### config.mk
export PLATFORM = ihp-sg13g2
export DESIGN_NAME = calc2_sched
export DESIGN_NICKNAME = d
export VERILOG_FILES = /design/src/rtl/calc2_sched.sv
export SDC_FILE = /design/constraint.sdc
export NUM_CORES = 1
export LEC_CHECK = 0
export BUFFER_PORTS_ARGS = -buffer_cell sg13g2_buf_2
export CAP_MARGIN = 20
export CORE_ASPECT_RATIO = 0.6
export CORE_MARGIN = 20
export CORE_UTILIZATION = 50
export CTS_BUF_LIST = sg13g2_buf_8
export CTS_CLUSTER_SIZE = 7
export DETAILED_ROUTE_END_ITERATION = 7
export GPL_TIMING_DRIVEN = 0
export HOLD_SLACK_MARGIN = 0.02
export PLACE_DENSITY = 0.81
export SKIP_CTS_REPAIR_TIMING = 1
export SYNTH_ARGS = -nofsm -noshare
export SYNTH_HDL_FRONTEND = slang
export SYNTH_SLANG_ARGS = --single-unit
### constraint.sdc
create_clock -name c_clk -period 2.66 [get_ports c_clk]
set_clock_uncertainty 0.05 [all_clocks]
set_input_delay 0.399 -clock c_clk [delete_from_list [all_inputs] [get_ports c_clk]]
set_output_delay 0.399 -clock c_clk [all_outputs]
set_load 0.01 [all_outputs]
### src/rtl/calc2_sched.sv
// ---------------------------------------------------------------------------
// calc2_sched -- issue scheduler for a two-unit calculator (adder + shifter)
//
// Four requester ports present a 4-bit command and a 2-bit tag. The
// scheduler keeps a per-port outstanding-tag bitmap. A request is eligible
// only when its (port, tag) pair is not already in flight. Eligible requests
// are steered by command class:
//    1, 2  -> adder channel    (round-robin, own pointer)
//    5, 6  -> shifter channel  (round-robin, own pointer)
//    other -> invalid channel  (fixed priority, lowest port first)
//    0     -> idle
// Grants are combinational with zero latency, and all three channels may
// fire in the same cycle. Responses retire through done_vld/done_tag. They
// clear bitmap bits, and a retire of a tag that is not in flight raises a
// sticky error.
//
// Ports
//    c_clk       in   1  clock, rising edge
//    reset       in   1  synchronous, active-high
//    req_cmd_in  in  16  port p command in bits [4p+3:4p] (p = 0..3)
//    req_tag_in  in   8  port p tag in bits [2p+1:2p]
//    req_ack     out  4  one-cycle accept pulse per port
//    add_*       out     adder issue: vld / cmd[4] / port[2] / tag[2]
//    shf_*       out     shifter issue: vld / cmd[4] / port[2] / tag[2]
//    inv_*       out     invalid-command issue: vld / port[2] / tag[2]
//    done_vld    in   4  per-port retire strobe
//    done_tag    in   8  per-port retired tag, same packing as req_tag_in
//    sched_err   out  1  sticky retire-without-outstanding error
// ---------------------------------------------------------------------------
module calc2_sched (
   input  logic        c_clk,
   input  logic        reset,
   input  logic [15:0] req_cmd_in,
   input  logic [7:0]  req_tag_in,
   output logic [3:0]  req_ack,
   output logic        add_vld,
   output logic [3:0]  add_cmd,
   output logic [1:0]  add_port,
   output logic [1:0]  add_tag,
   output logic        shf_vld,
   output logic [3:0]  shf_cmd,
   output logic [1:0]  shf_port,
   output logic [1:0]  shf_tag,
   output logic        inv_vld,
   output logic [1:0]  inv_port,
   output logic [1:0]  inv_tag,
   input  logic [3:0]  done_vld,
   input  logic [7:0]  done_tag,
   output logic        sched_err
);

   localparam logic [3:0] CMD_IDLE  = 4'd0;
   localparam logic [3:0] CMD_ADD_A = 4'd1;
   localparam logic [3:0] CMD_ADD_B = 4'd2;
   localparam logic [3:0] CMD_SHF_A = 4'd5;
   localparam logic [3:0] CMD_SHF_B = 4'd6;

   // ------------------------------------------------------------------------
   // Registered state
   // ------------------------------------------------------------------------
   logic [3:0][3:0] bitmap_q, bitmap_d;     // [port][tag] outstanding
   logic [1:0]      add_ptr_q, add_ptr_d;   // adder round-robin start port
   logic [1:0]      shf_ptr_q, shf_ptr_d;   // shifter round-robin start port
   logic            err_q, err_d;

   // ------------------------------------------------------------------------
   // Per-port views of the packed request and retire buses
   // ------------------------------------------------------------------------
   logic [3:0][3:0] port_cmd;
   logic [3:0][1:0] port_tag;
   logic [3:0][1:0] port_done_tag;

   assign port_cmd      = req_cmd_in;
   assign port_tag      = req_tag_in;
   assign port_done_tag = done_tag;

   // ------------------------------------------------------------------------
   // Round-robin pick: the first requesting port at or after ptr, wrapping.
   // The result is {found, port}. A ptr of 0 gives fixed lowest-first
   // priority, which the invalid channel reuses.
   // ------------------------------------------------------------------------
   function automatic logic [2:0] rr_pick(input logic [3:0] req,
                                          input logic [1:0] ptr);
      logic [2:0] pick;
      logic [1:0] cand;
      pick = 3'b000;
      cand = 2'd0;
      for (int k = 0; k < 4; k++) begin
         cand = ptr + 2'(k);
         if (!pick[2] && req[cand]) begin
            pick = {1'b1, cand};
         end
      end
      return pick;
   endfunction

   // ------------------------------------------------------------------------
   // Eligibility and class decode
   // ------------------------------------------------------------------------
   logic [3:0] elig;
   logic [3:0] add_req;
   logic [3:0] shf_req;
   logic [3:0] inv_req;

   always_comb begin : decode
      // NOTE: every always_comb output gets a default before any branch,
      // so no path leaves a value unassigned and no latch is inferred.
      elig    = '0;
      add_req = '0;
      shf_req = '0;
      inv_req = '0;
      for (int p = 0; p < 4; p++) begin
         elig[p]    = (port_cmd[p] != CMD_IDLE) && !bitmap_q[p][port_tag[p]];
         add_req[p] = elig[p] &&
                      ((port_cmd[p] == CMD_ADD_A) || (port_cmd[p] == CMD_ADD_B));
         shf_req[p] = elig[p] &&
                      ((port_cmd[p] == CMD_SHF_A) || (port_cmd[p] == CMD_SHF_B));
         // Anything non-idle that is neither adder nor shifter is invalid.
         inv_req[p] = elig[p] && !add_req[p] && !shf_req[p];
      end
   end

   // ------------------------------------------------------------------------
   // Arbitration. The classes are disjoint, so a port can win at most one
   // channel in a cycle without any cross-channel masking.
   // ------------------------------------------------------------------------
   logic [2:0] add_pick;
   logic [2:0] shf_pick;
   logic [2:0] inv_pick;
   logic       add_gnt;
   logic       shf_gnt;
   logic       inv_gnt;
   logic [1:0] add_sel;
   logic [1:0] shf_sel;
   logic [1:0] inv_sel;

   assign add_pick = rr_pick(add_req, add_ptr_q);
   assign shf_pick = rr_pick(shf_req, shf_ptr_q);
   assign inv_pick = rr_pick(inv_req, 2'd0);

   // While reset is high, no grant may reach the outputs or the state.
   assign add_gnt = add_pick[2] && !reset;
   assign shf_gnt = shf_pick[2] && !reset;
   assign inv_gnt = inv_pick[2] && !reset;
   assign add_sel = add_pick[1:0];
   assign shf_sel = shf_pick[1:0];
   assign inv_sel = inv_pick[1:0];

   // ------------------------------------------------------------------------
   // Issue outputs. Fields are zero whenever their vld is low.
   // ------------------------------------------------------------------------
   always_comb begin : drive_out
      req_ack   = '0;
      add_vld   = 1'b0;
      add_cmd   = '0;
      add_port  = '0;
      add_tag   = '0;
      shf_vld   = 1'b0;
      shf_cmd   = '0;
      shf_port  = '0;
      shf_tag   = '0;
      inv_vld   = 1'b0;
      inv_port  = '0;
      inv_tag   = '0;
      // The error register may hold its old value until the first reset
      // edge, so the output is masked while reset is high.
      sched_err = err_q && !reset;

      if (add_gnt) begin
         add_vld          = 1'b1;
         add_cmd          = port_cmd[add_sel];
         add_port         = add_sel;
         add_tag          = port_tag[add_sel];
         req_ack[add_sel] = 1'b1;
      end
      if (shf_gnt) begin
         shf_vld          = 1'b1;
         shf_cmd          = port_cmd[shf_sel];
         shf_port         = shf_sel;
         shf_tag          = port_tag[shf_sel];
         req_ack[shf_sel] = 1'b1;
      end
      if (inv_gnt) begin
         inv_vld          = 1'b1;
         inv_port         = inv_sel;
         inv_tag          = port_tag[inv_sel];
         req_ack[inv_sel] = 1'b1;
      end
   end

   // ------------------------------------------------------------------------
   // Next state
   // ------------------------------------------------------------------------
   always_comb begin : next_state
      bitmap_d  = bitmap_q;
      add_ptr_d = add_ptr_q;
      shf_ptr_d = shf_ptr_q;
      err_d     = err_q;

      // Grants mark their (port, tag) pair in flight. The pointer moves past
      // the winner, so that port has the lowest priority next time.
      if (add_gnt) begin
         bitmap_d[add_sel][port_tag[add_sel]] = 1'b1;
         add_ptr_d = add_sel + 2'd1;
      end
      if (shf_gnt) begin
         bitmap_d[shf_sel][port_tag[shf_sel]] = 1'b1;
         shf_ptr_d = shf_sel + 2'd1;
      end
      if (inv_gnt) begin
         bitmap_d[inv_sel][port_tag[inv_sel]] = 1'b1;
      end

      // Retires are applied after grants, so a clear of the same bit in the
      // same cycle wins. A retire is judged against the registered bitmap:
      // retiring a tag not in flight at the start of the cycle is an error.
      for (int p = 0; p < 4; p++) begin
         if (done_vld[p]) begin
            if (!bitmap_q[p][port_done_tag[p]]) begin
               err_d = 1'b1;
            end
            bitmap_d[p][port_done_tag[p]] = 1'b0;
         end
      end
   end

   // ------------------------------------------------------------------------
   // State registers. Reset wins over everything, so retires seen during
   // reset neither clear bits nor raise the error.
   // ------------------------------------------------------------------------
   always_ff @(posedge c_clk) begin
      if (reset) begin
         // NOTE: the 16-bit bitmap is control state, not a data memory. It
         // must start clean because a stale bit would block a port forever.
         bitmap_q  <= '0;
         add_ptr_q <= 2'd0;
         shf_ptr_q <= 2'd0;
         err_q     <= 1'b0;
      end else begin
         // NOTE: non-blocking assignments make every register update from
         // the same pre-edge values, regardless of statement order.
         bitmap_q  <= bitmap_d;
         add_ptr_q <= add_ptr_d;
         shf_ptr_q <= shf_ptr_d;
         err_q     <= err_d;
      end
   end

endmodule

==> impl_metrics.csv, run 1 <==
group,metric,value,unit
status,outcome,"finished, final reports clean",
synth,synthesized_instance_count,292,
synth,netlist_area,4300,sq um
detailed_routing,post_drt_wl_per_cell,29.4,um
detailed_routing,drc,0,
global_route,gr-usage-all-layers,9.03,%
place,placed_cell_area,5070,sq um
clock_tree,cts.reportedPaths.clkPinSlew,0.03,ns
place,portbufs,59,
worst_setup_path,startpoint_type,"primary input",
clock_tree,clk_path_buf_depth,2,
clock_tree,cts.sink_count,21,
worst_setup_path,critPathMaxStageDelay,0.36,ns
timing,slew_headroom,86.4,%
clock_tree,root_buffer,"buf_8",
synth,post_synth_top_area_cell,"dfrbpq_1",
detailed_routing,drt_pass1_iterations,4,
global_route,antenna_found_initial,0,
worst_setup_path,setup.reg_to_reg.worst_slack,0.50,ns
timing,finalHoldViolCount,0,
worst_setup_path,worst_path_dominant_cell_family,"buffers and inverters",
hold_path,hold_class,"reg -> reg",
cells_and_area,diodes,0,
cells_and_area,syn_to_final_growth,26.8,%
floorplanning,die_height,112,um
worst_setup_path,timing.critical_path.buf_inv,6,
timing,post-route-period-util,99.5,%
worst_setup_path,timing_worst_setup_path_type,"in -> out",
detailed_routing,detail_route.vias_per_cell,6.57,
global_route,grt.overflow.total,0,
worst_setup_path,critPathSlowestCell,"mux4_1",
worst_setup_path,crit_chain,"buf_8 > buf_2 > mux4_1 > buf_1 > nor4_2 > mux2_1 > a22oi_1 > buf_8 > buf_4 > nor3_2 > or3_1 > buf_2",
detailed_routing,initialDrtViolationCount,225,
worst_setup_path,cp.required,2.21,ns
floorplanning,fp-row-count,18,
worst_setup_path,worst_setup_path_end_kind,"output port",
power_and_ir_drop,vdd_ir_drop_max,2090,uV
global_route,grt_start_max_net_pins,9,
synth,synth.yosys.warnings,1,
place,hpwlAfterDp,9.94,mm
clock_tree,clock_tree_from_tritoncts,"built",
floorplanning,floorplan.core_area,8100,sq um
synth,post_synth_main_area_contributors,"dfrbpq_1 (24%), mux4_1 (14%), a221oi_1 (9.8%)",
synth,syn_area_per_cell,14.7,sq um
power_and_ir_drop,total_power,1060,uW
floorplanning,ios,66,
cells_and_area,final_area,5450,sq um
synth,synth_common_cells,"a221oi_1 (29), inv_1 (29), a21oi_1 (21), and2_1 (21), dfrbpq_1 (21)",
floorplanning,floorplan.die.width,160,um
flow_run,cap_violations,0,
timing,report.final.slew_viol_count,0,
clock_tree,ctsHtreeMaxLevel,2,
synth,synth_top_area_share,23.9,%
global_route,first_global_vias,2769,
floorplanning,dieArea,17900,sq um
synth,synth_seq_area_share,23.9,%
place,gp_routability_congestion,0.586,
timing,tightestPinTransition,0.342,ns
power_and_ir_drop,leakage,0.203,uW
detailed_routing,antenna_violating_nets_left,0,
timing,fmax,378,MHz
synth,yosysUniqueCellTypes,39,
synth,synth_ff_type,"dfrbpq_1",
timing,drv_fanout,0,
detailed_routing,via_count,2682,
power_and_ir_drop,power_density,195,nW/um^2
timing,finalSetupViolCount,0,
floorplanning,start_util,53.0,%
cells_and_area,layout.nets,445,
synth,postSynthRegisterBits,21,
clock_tree,clk_latency,0.14,ns
timing,min_period,2.65,ns
global_route,wire_length_of_the_first_global_routing_pass,18.2,mm
clock_tree,cts-buffers-inserted,5,
worst_setup_path,crit_arrival,2.20,ns
detailed_routing,wirelength,12.0,mm
floorplanning,well_tap_count,0,
worst_setup_path,crit_fanout,8,
cells_and_area,final_layout_size_suffix_gt1_share,26.0,%
## placed cells by master, fill, tap and decap left out, types with 2 or more instances in the layout
master and instances:
dfrbpq_1 21, nor4_2 11, inv_1 31, nand3_1 9, tiehi 21, or3_1 3
a21oi_1 21, and3_1 4, buf_8 12, mux4_1 16, nor3_1 15, or2_1 8
nand2_1 4, buf_2 66, nor3_2 2, a22oi_1 6, nand3b_1 3, nand2b_1 3
or4_1 3, nor2_1 14, nor4_1 2, a221oi_1 29, buf_4 3, xnor2_1 6
tielo 3, nor2b_1 13, and2_1 21, nor2_2 2, a21o_1 7, or2_2 2
buf_1 26, o21ai_1 12
## routing by layer
metal   vias to the layer above  global-route usage, %  wire [um]
Metal3                       87                   17.0       6230
Metal2                     1254                   19.4       5390
Metal4                        2                      0        337
Metal5                        -                      0         27
Metal1                     1339                      -          -
## stage by stage
| stage | setup WS, ns | cells | util (%) | hold slack, ns | TNS (ns) |
|---|---|---|---|---|---|
| after detailed placement | -0.255 | 384 | 62.6 | 0.255 | -2.02 |
| after global routing | -0.0704 | 408 | 67.2 | 0.285 | -0.298 |
| after global placement | 0.0268 | 373 | 61.6 | 0.247 | 0 |
| after CTS | -0.269 | 392 | 64.3 | 0.264 | -1.60 |
| after floorplan | 0.506 | 314 | - | 0.235 | 0 |
| final | 0.0144 | 408 | 67.2 | 0.258 | 0 |
## power breakdown
part,internal [uW],switching [uW]
sequential,457,12.1
combinational,171,190
clock,142,92.0
## flip-flops by register name (all words and copies together), names as in the netlist
signal	count
shf_ptr_q	2
add_ptr_q	2
err_q	1
bitmap_q	16
## cell families after synthesis
family,after synthesis,synth area share [%]
compound gates,75,20.4
xor+xnor,6,2.03
buf+inv,46,8.91
flops,21,23.9
mux,18,15.1
other cells,2,0.338
simple gates,124,29.4
## worst register-to-register path, stage by stage (launching register included)
cell and delay [ns]:
dfrbpq_1 0.19, mux4_1 0.26, nor4_2 0.16, buf_2 0.15
nand2b_2 0.05, a221oi_1 0.22, buf_8 0.14, buf_4 0.13
nand2_2 0.08, o21ai_1 0.19, buf_1 0.15, nand3_1 0.10
a221oi_1 0.14
## path summary, 6_finish.rpt
kind	from	endpoint	cells after the start
worst max-delay path	req_tag_in[4]	req_ack[2]	12
worst min-delay path	err_q	err_q	2
worst max register to register	bitmap_q[6]	bitmap_q[5]	12
worst min register to register	err_q	err_q	2
## area by class of cell
type	instances	area (sq um)
Buffer	16	218
Clock buffer	5	118
Clock inverter	3	16.3
Fill cell	387	2650
Inverter	30	171
Multi-Input combinational cell	223	2940
Sequential cell	21	1030
Tie cell	24	174
Timing Repair Buffer	86	778
Power figures use the tool's default switching activity.
==> inputs of run 2 (changes only) <==
--- a/config.mk
+++ b/config.mk
@@ -16,6 +16,7 @@
 export GPL_TIMING_DRIVEN = 0
 export HOLD_SLACK_MARGIN = 0.02
 export PLACE_DENSITY = 0.81
+export REMOVE_ABC_BUFFERS = 1
 export SKIP_CTS_REPAIR_TIMING = 1
 export SYNTH_ARGS = -nofsm -noshare
 export SYNTH_HDL_FRONTEND = slang
==> impl_metrics.csv, run 2 (synthesized netlist as in run 1, its figures left out) <==
group,metric,value,unit
cells_and_area,ff_latch_area,1030,sq um
clock_tree,root_buffer,"buf_8",
detailed_routing,antenna_violating_nets_left,0,
cells_and_area,reg_top3,"bitmap_q (16), add_ptr_q (2), shf_ptr_q (2)",
cells_and_area,layout.nets,438,
floorplanning,floorplan.core_area,8100,sq um
clock_tree,clock_tree_from_tritoncts,"built",
detailed_routing,detail_route.vias_per_cell,6.63,
floorplanning,floorplan.die.width,160,um
status,outcome,"finished, final reports clean",
timing,fmax,381,MHz
floorplanning,die_height,112,um
timing,finalSetupViolCount,0,
timing,report.final.slew_viol_count,0,
cells_and_area,syn_to_final_growth,23.3,%
cells_and_area,largest_reg_flops,16,
timing,post-route-period-util,98.8,%
detailed_routing,drt_pass1_iterations,4,
worst_setup_path,crit_chain,"buf_2 > buf_2 > mux4_1 > or4_2 > or3_1 > a22oi_1 > buf_8 > o21ai_1 > buf_2 > or2_2 > buf_2",
hold_path,hold_class,"reg -> reg",
worst_setup_path,crit_arrival,2.18,ns
place,hpwlAfterDp,9.58,mm
global_route,grt_start_max_net_pins,9,
timing,finalHoldViolCount,0,
floorplanning,well_tap_count,0,
hold_path,holdPathStages,2,
worst_setup_path,critPathSlowestCell,"mux4_1",
timing,grt_setup_unrepaired,"yes",
detailed_routing,metal4WireLength,610,um
cells_and_area,multiInputGateArea,2920,sq um
global_route,wire_length_of_the_first_global_routing_pass,17.5,mm
worst_setup_path,worst_setup_path_end_kind,"output port",
worst_setup_path,reg_to_reg_start,"bitmap_q[7]",
floorplanning,start_util,53.0,%
timing,tns,0,ns
hold_path,holdPathEnd,"err_q",
timing,slew_headroom,83.9,%
place,gp_routability_congestion,0.604,
detailed_routing,wirelength_metal2,5.02,mm
cells_and_area,layout_common_cells,"buf_2 (66), inv_1 (31), a221oi_1 (29)",
detailed_routing,post_drt_wl_per_cell,30.1,um
power_and_ir_drop,power_density,199,nW/um^2
worst_setup_path,startpoint_type,"primary input",
worst_setup_path,reg2regPathDepth,10,
clock_tree,ctsHtreeMaxLevel,2,
worst_setup_path,timing.critical_path.buf_inv,5,
global_route,grt.overflow.total,0,
clock_tree,cts-buffers-inserted,5,
power_and_ir_drop,vdd_ir_drop_max,2030,uV
place,placed_cell_area,4900,sq um
cells_and_area,final_common_cell,"buf_2",
global_route,first_global_vias,2643,
cells_and_area,final_area,5300,sq um
detailed_routing,via_count,2660,
global_route,antenna_found_initial,0,
timing,hold_ws,0.258,ns
place,portbufs,62,
worst_setup_path,critPathMaxStageDelay,0.36,ns
timing,tightestPinTransition,0.405,ns
worst_setup_path,rr_endpoint,"bitmap_q[3]",
clock_tree,clk_path_buf_depth,2,
cells_and_area,diodes,0,
cells_and_area,final_layout_size_suffix_gt1_share,24.9,%
floorplanning,ios,66,
worst_setup_path,cp.required,2.21,ns
global_route,gr-usage-all-layers,8.66,%
worst_setup_path,crit_fanout,8,
detailed_routing,wirelength,12.1,mm
worst_setup_path,timing_worst_setup_path_type,"in -> out",
cells_and_area,most_flops_register,"bitmap_q",
clock_tree,clk_latency,0.15,ns
power_and_ir_drop,leakage,0.204,uW
detailed_routing,initialDrtViolationCount,195,
floorplanning,fp-row-count,18,
worst_setup_path,worst_path_dominant_cell_family,"simple AND/OR/NAND/NOR gates",
cells_and_area,fill_cells,426,
clock_tree,cts.sink_count,21,
detailed_routing,metal3_wirelength,6.35,mm
hold_path,hold_path.startpoint,"err_q",
detailed_routing,drc,0,
cells_and_area,finalCoreUtilization,65.4,%
timing,min_period,2.63,ns
detailed_routing,highest_layer,"Metal5",
flow_run,cap_violations,0,
floorplanning,dieArea,17900,sq um
worst_setup_path,critical_path.most_common_cell,"buf_2",
clock_tree,cts.reportedPaths.clkPinSlew,0.03,ns
timing,drv_fanout,0,
place,dpl_worst_slack,-0.556,ns
timing,worst_setup_margin,0.0321,ns
worst_setup_path,setup.reg_to_reg.worst_slack,0.53,ns
## run 2: metal layers
metal	GRT usage, %	up-vias
Metal1	-	1328
Metal2	17.7	1196
Metal3	16.7	128
Metal4	0.263	8
Metal5	0	-
## run 2: area by class of cell
cell class | count | share of cell area (%)
Inverter | 30 | 3.15
Clock inverter | 3 | 0.308
Clock buffer | 5 | 2.23
Timing Repair Buffer | 95 | 16.4
Multi-Input combinational cell | 223 | 55.2
Sequential cell | 21 | 19.4
Tie cell | 24 | 3.29
## run 2: how the worst max path moves through the flow
stage | startpoint | to | slack (ns) | depth (start not counted)
after global placement | req_tag_in[2] | req_ack[1] | -0.71 | 9
after floorplan | req_tag_in[2] | req_ack[1] | -0.007 | 7
after detailed placement | req_tag_in[0] | req_ack[1] | -0.56 | 12
final | req_tag_in[4] | req_ack[1] | 0.03 | 11
after CTS | req_tag_in[0] | req_ack[1] | -0.55 | 12
after global routing | req_tag_in[4] | req_ack[1] | -0.05 | 13
## run 2: metrics by stage
stage / std cells / power, uW
after global placement: 360 / 774
after CTS: 381 / 1020
after floorplan: 298 / 666
after global routing: 401 / 1090
final: 401 / 1050
after detailed placement: 373 / 787
## run 2: power breakdown
part / switching, uW / internal (uW)
registers: 11.5 / 457
clock network: 92.3 / 142
logic: 188 / 161
total: 292 / 759
## run 2: worst register-to-register path, stage delays in order, from the launching register on
cell	delay, ns
dfrbpq_1	0.19
mux4_1	0.28
nor4_2	0.28
buf_1	0.17
or3_1	0.11
a22oi_1	0.16
buf_8	0.14
nor4_2	0.17
buf_1	0.14
nand3_1	0.12
a221oi_1	0.17
==> inputs of run 3 (changes only) <==
--- a/config.mk
+++ b/config.mk
@@ -6,8 +6,7 @@
 export NUM_CORES = 1
 export LEC_CHECK = 0
 export BUFFER_PORTS_ARGS = -buffer_cell sg13g2_buf_2
-export CAP_MARGIN = 20
-export CORE_ASPECT_RATIO = 0.6
+export CAP_MARGIN = 10
 export CORE_MARGIN = 20
 export CORE_UTILIZATION = 50
 export CTS_BUF_LIST = sg13g2_buf_8
==> impl_metrics.csv, run 3 (synthesized netlist as in run 1, its figures left out) <==
group,metric,value,unit
clock_tree,cts.sink_count,21,
status,outcome,"finished, final reports clean",
floorplanning,dieArea,17600,sq um
detailed_routing,wirelength_metal2,5.33,mm
power_and_ir_drop,comb_power_share,32.4,%
clock_tree,clk_latency,0.15,ns
floorplanning,ios,66,
global_route,gr-usage-all-layers,8.54,%
cells_and_area,reg_top3,"bitmap_q (16), add_ptr_q (2), shf_ptr_q (2)",
place,portbufs,62,
cells_and_area,instances_no_fill,399,
timing,fmax,383,MHz
global_route,wire_length_of_the_first_global_routing_pass,16.9,mm
power_and_ir_drop,clock_power_share,22.6,%
detailed_routing,drt_pass1_iterations,4,
worst_setup_path,timing_worst_setup_path_type,"in -> out",
global_route,first_global_vias,2596,
global_route,grt.overflow.total,0,
global_route,antenna_found_initial,0,
detailed_routing,wirelength,11.2,mm
place,place_inst,374,
floorplanning,well_tap_count,0,
floorplanning,die_height,133,um
place,hpwlAfterDp,9.03,mm
timing,finalSetupViolCount,0,
floorplanning,floorplan.die.width,133,um
place,placed_cell_area,4900,sq um
detailed_routing,via_count,2653,
power_and_ir_drop,swShare,27.5,%
detailed_routing,antenna_violating_nets_left,0,
power_and_ir_drop,vdd_ir_drop_max,2020,uV
clock_tree,cts.reportedPaths.clkPinSlew,0.03,ns
power_and_ir_drop,power_density,198,nW/um^2
timing,finalHoldViolCount,0,
timing,tightestPinTransition,0.361,ns
detailed_routing,metal4WireLength,427,um
timing,min_period,2.61,ns
cells_and_area,most_flops_register,"bitmap_q",
global_route,grt_start_max_net_pins,9,
detailed_routing,initialDrtViolationCount,229,
detailed_routing,drc,0,
cells_and_area,syn_to_final_growth,22.0,%
cells_and_area,final_common_cell,"buf_2",
detailed_routing,metal3_wirelength,5.43,mm
floorplanning,fp-row-count,23,
flow_run,cap_violations,0,
worst_setup_path,crit_fanout,8,
power_and_ir_drop,pwr-share-seq,45.0,%
power_and_ir_drop,switchingPower,286,uW
detailed_routing,post_drt_wl_per_cell,28.1,um
cells_and_area,layout_common_cells,"buf_2 (67), inv_1 (31), a221oi_1 (29)",
timing,drv_fanout,0,
detailed_routing,detail_route.vias_per_cell,6.65,
timing,post-route-period-util,98.1,%
cells_and_area,final_layout_size_suffix_gt1_share,24.6,%
cells_and_area,final_area,5240,sq um
cells_and_area,largest_reg_flops,16,
cells_and_area,layout.nets,436,
hold_path,hold_class,"reg -> reg",
clock_tree,cts-buffers-inserted,5,
clock_tree,ctsHtreeMaxLevel,2,
worst_setup_path,startpoint_type,"primary input",
worst_setup_path,crit_arrival,2.16,ns
timing,report.final.slew_viol_count,0,
power_and_ir_drop,power.internal,755,uW
floorplanning,start_util,53.6,%
worst_setup_path,worst_setup_path_end_kind,"output port",
timing,slew_headroom,85.6,%
worst_setup_path,cp.required,2.21,ns
clock_tree,clk_path_buf_depth,2,
cells_and_area,diodes,0,
clock_tree,root_buffer,"buf_8",
clock_tree,clock_tree_from_tritoncts,"built",
power_and_ir_drop,leakage,0.197,uW
floorplanning,floorplan.core_area,8010,sq um
place,gp_routability_congestion,0.559,
==> run 3: cell count changes in the layout (fill, tap and decap cells not counted) <==
| cell | change |
|---|---|
| buf_2 | +1 |
| buf_1 | -1 |
| buf_8 | -2 |
| nor3_1 | +1 |
| nor3_2 | -1 |
==> run 3: per-stage QoR <==
step           TNS [ns]  total power [uW]  hold WS, ns  setup WS [ns]  utilization [%]
2_1_floorplan  -0.00698               666        0.227       -0.00698                -
3_3_place_gp      -9.22               773        0.252         -0.696             59.9
3_5_place_dp      -4.18               784        0.258         -0.376             61.2
4_1_cts           -3.40              1020        0.266         -0.394             62.9
5_1_grt         -0.0190              1080        0.283        -0.0138             65.4
6_report              0              1040        0.261         0.0506             65.4
==> run 3: critical path: stages <==
cell and delay (ns):
buf_2 0.07, buf_2 0.14, mux4_1 0.35, or4_2 0.28
or3_1 0.16, a22oi_1 0.17, buf_4 0.20, o21ai_1 0.07
buf_2 0.10, or2_2 0.13, buf_2 0.08
==> run 3: worst paths after layout <==
check           startpoint          end  slack [ns]  cells after the start
min                  err_q        err_q        0.26                      2
min reg2reg          err_q        err_q        0.26                      2
max          req_tag_in[4]   req_ack[1]        0.05                     11
max reg2reg    bitmap_q[6]  bitmap_q[5]        0.63                     12
==> run 3: per-layer routing <==
layer / up-vias / track usage, % / share of wire (%)
Metal5: - / 0.102 / 0.21
Metal4: 5 / 0.0268 / 3.8
Metal2: 1236 / 20.6 / 48
Metal1: 1323 / - / -
Metal3: 89 / 14.2 / 48
==> run 3: layout make-up <==
cell class              instances  area (sq um)
multi-input cells             223          2910
fillers                       434          2770
flip-flops and latches         21          1030
repair buffers                 93           826
tie cells                      24           174
inverters                      30           167
clock buffers                   5           118
clock inverters                 3          16.3
==> run 3: power by group through the flow <==
stage               clock network [uW]  registers, uW  logic, uW
floorplan                            0            468        198
global placement                     0            471        302
detailed placement                   0            472        312
CTS                                239            468        314
global route                       250            470        361
finish                             236            468        337
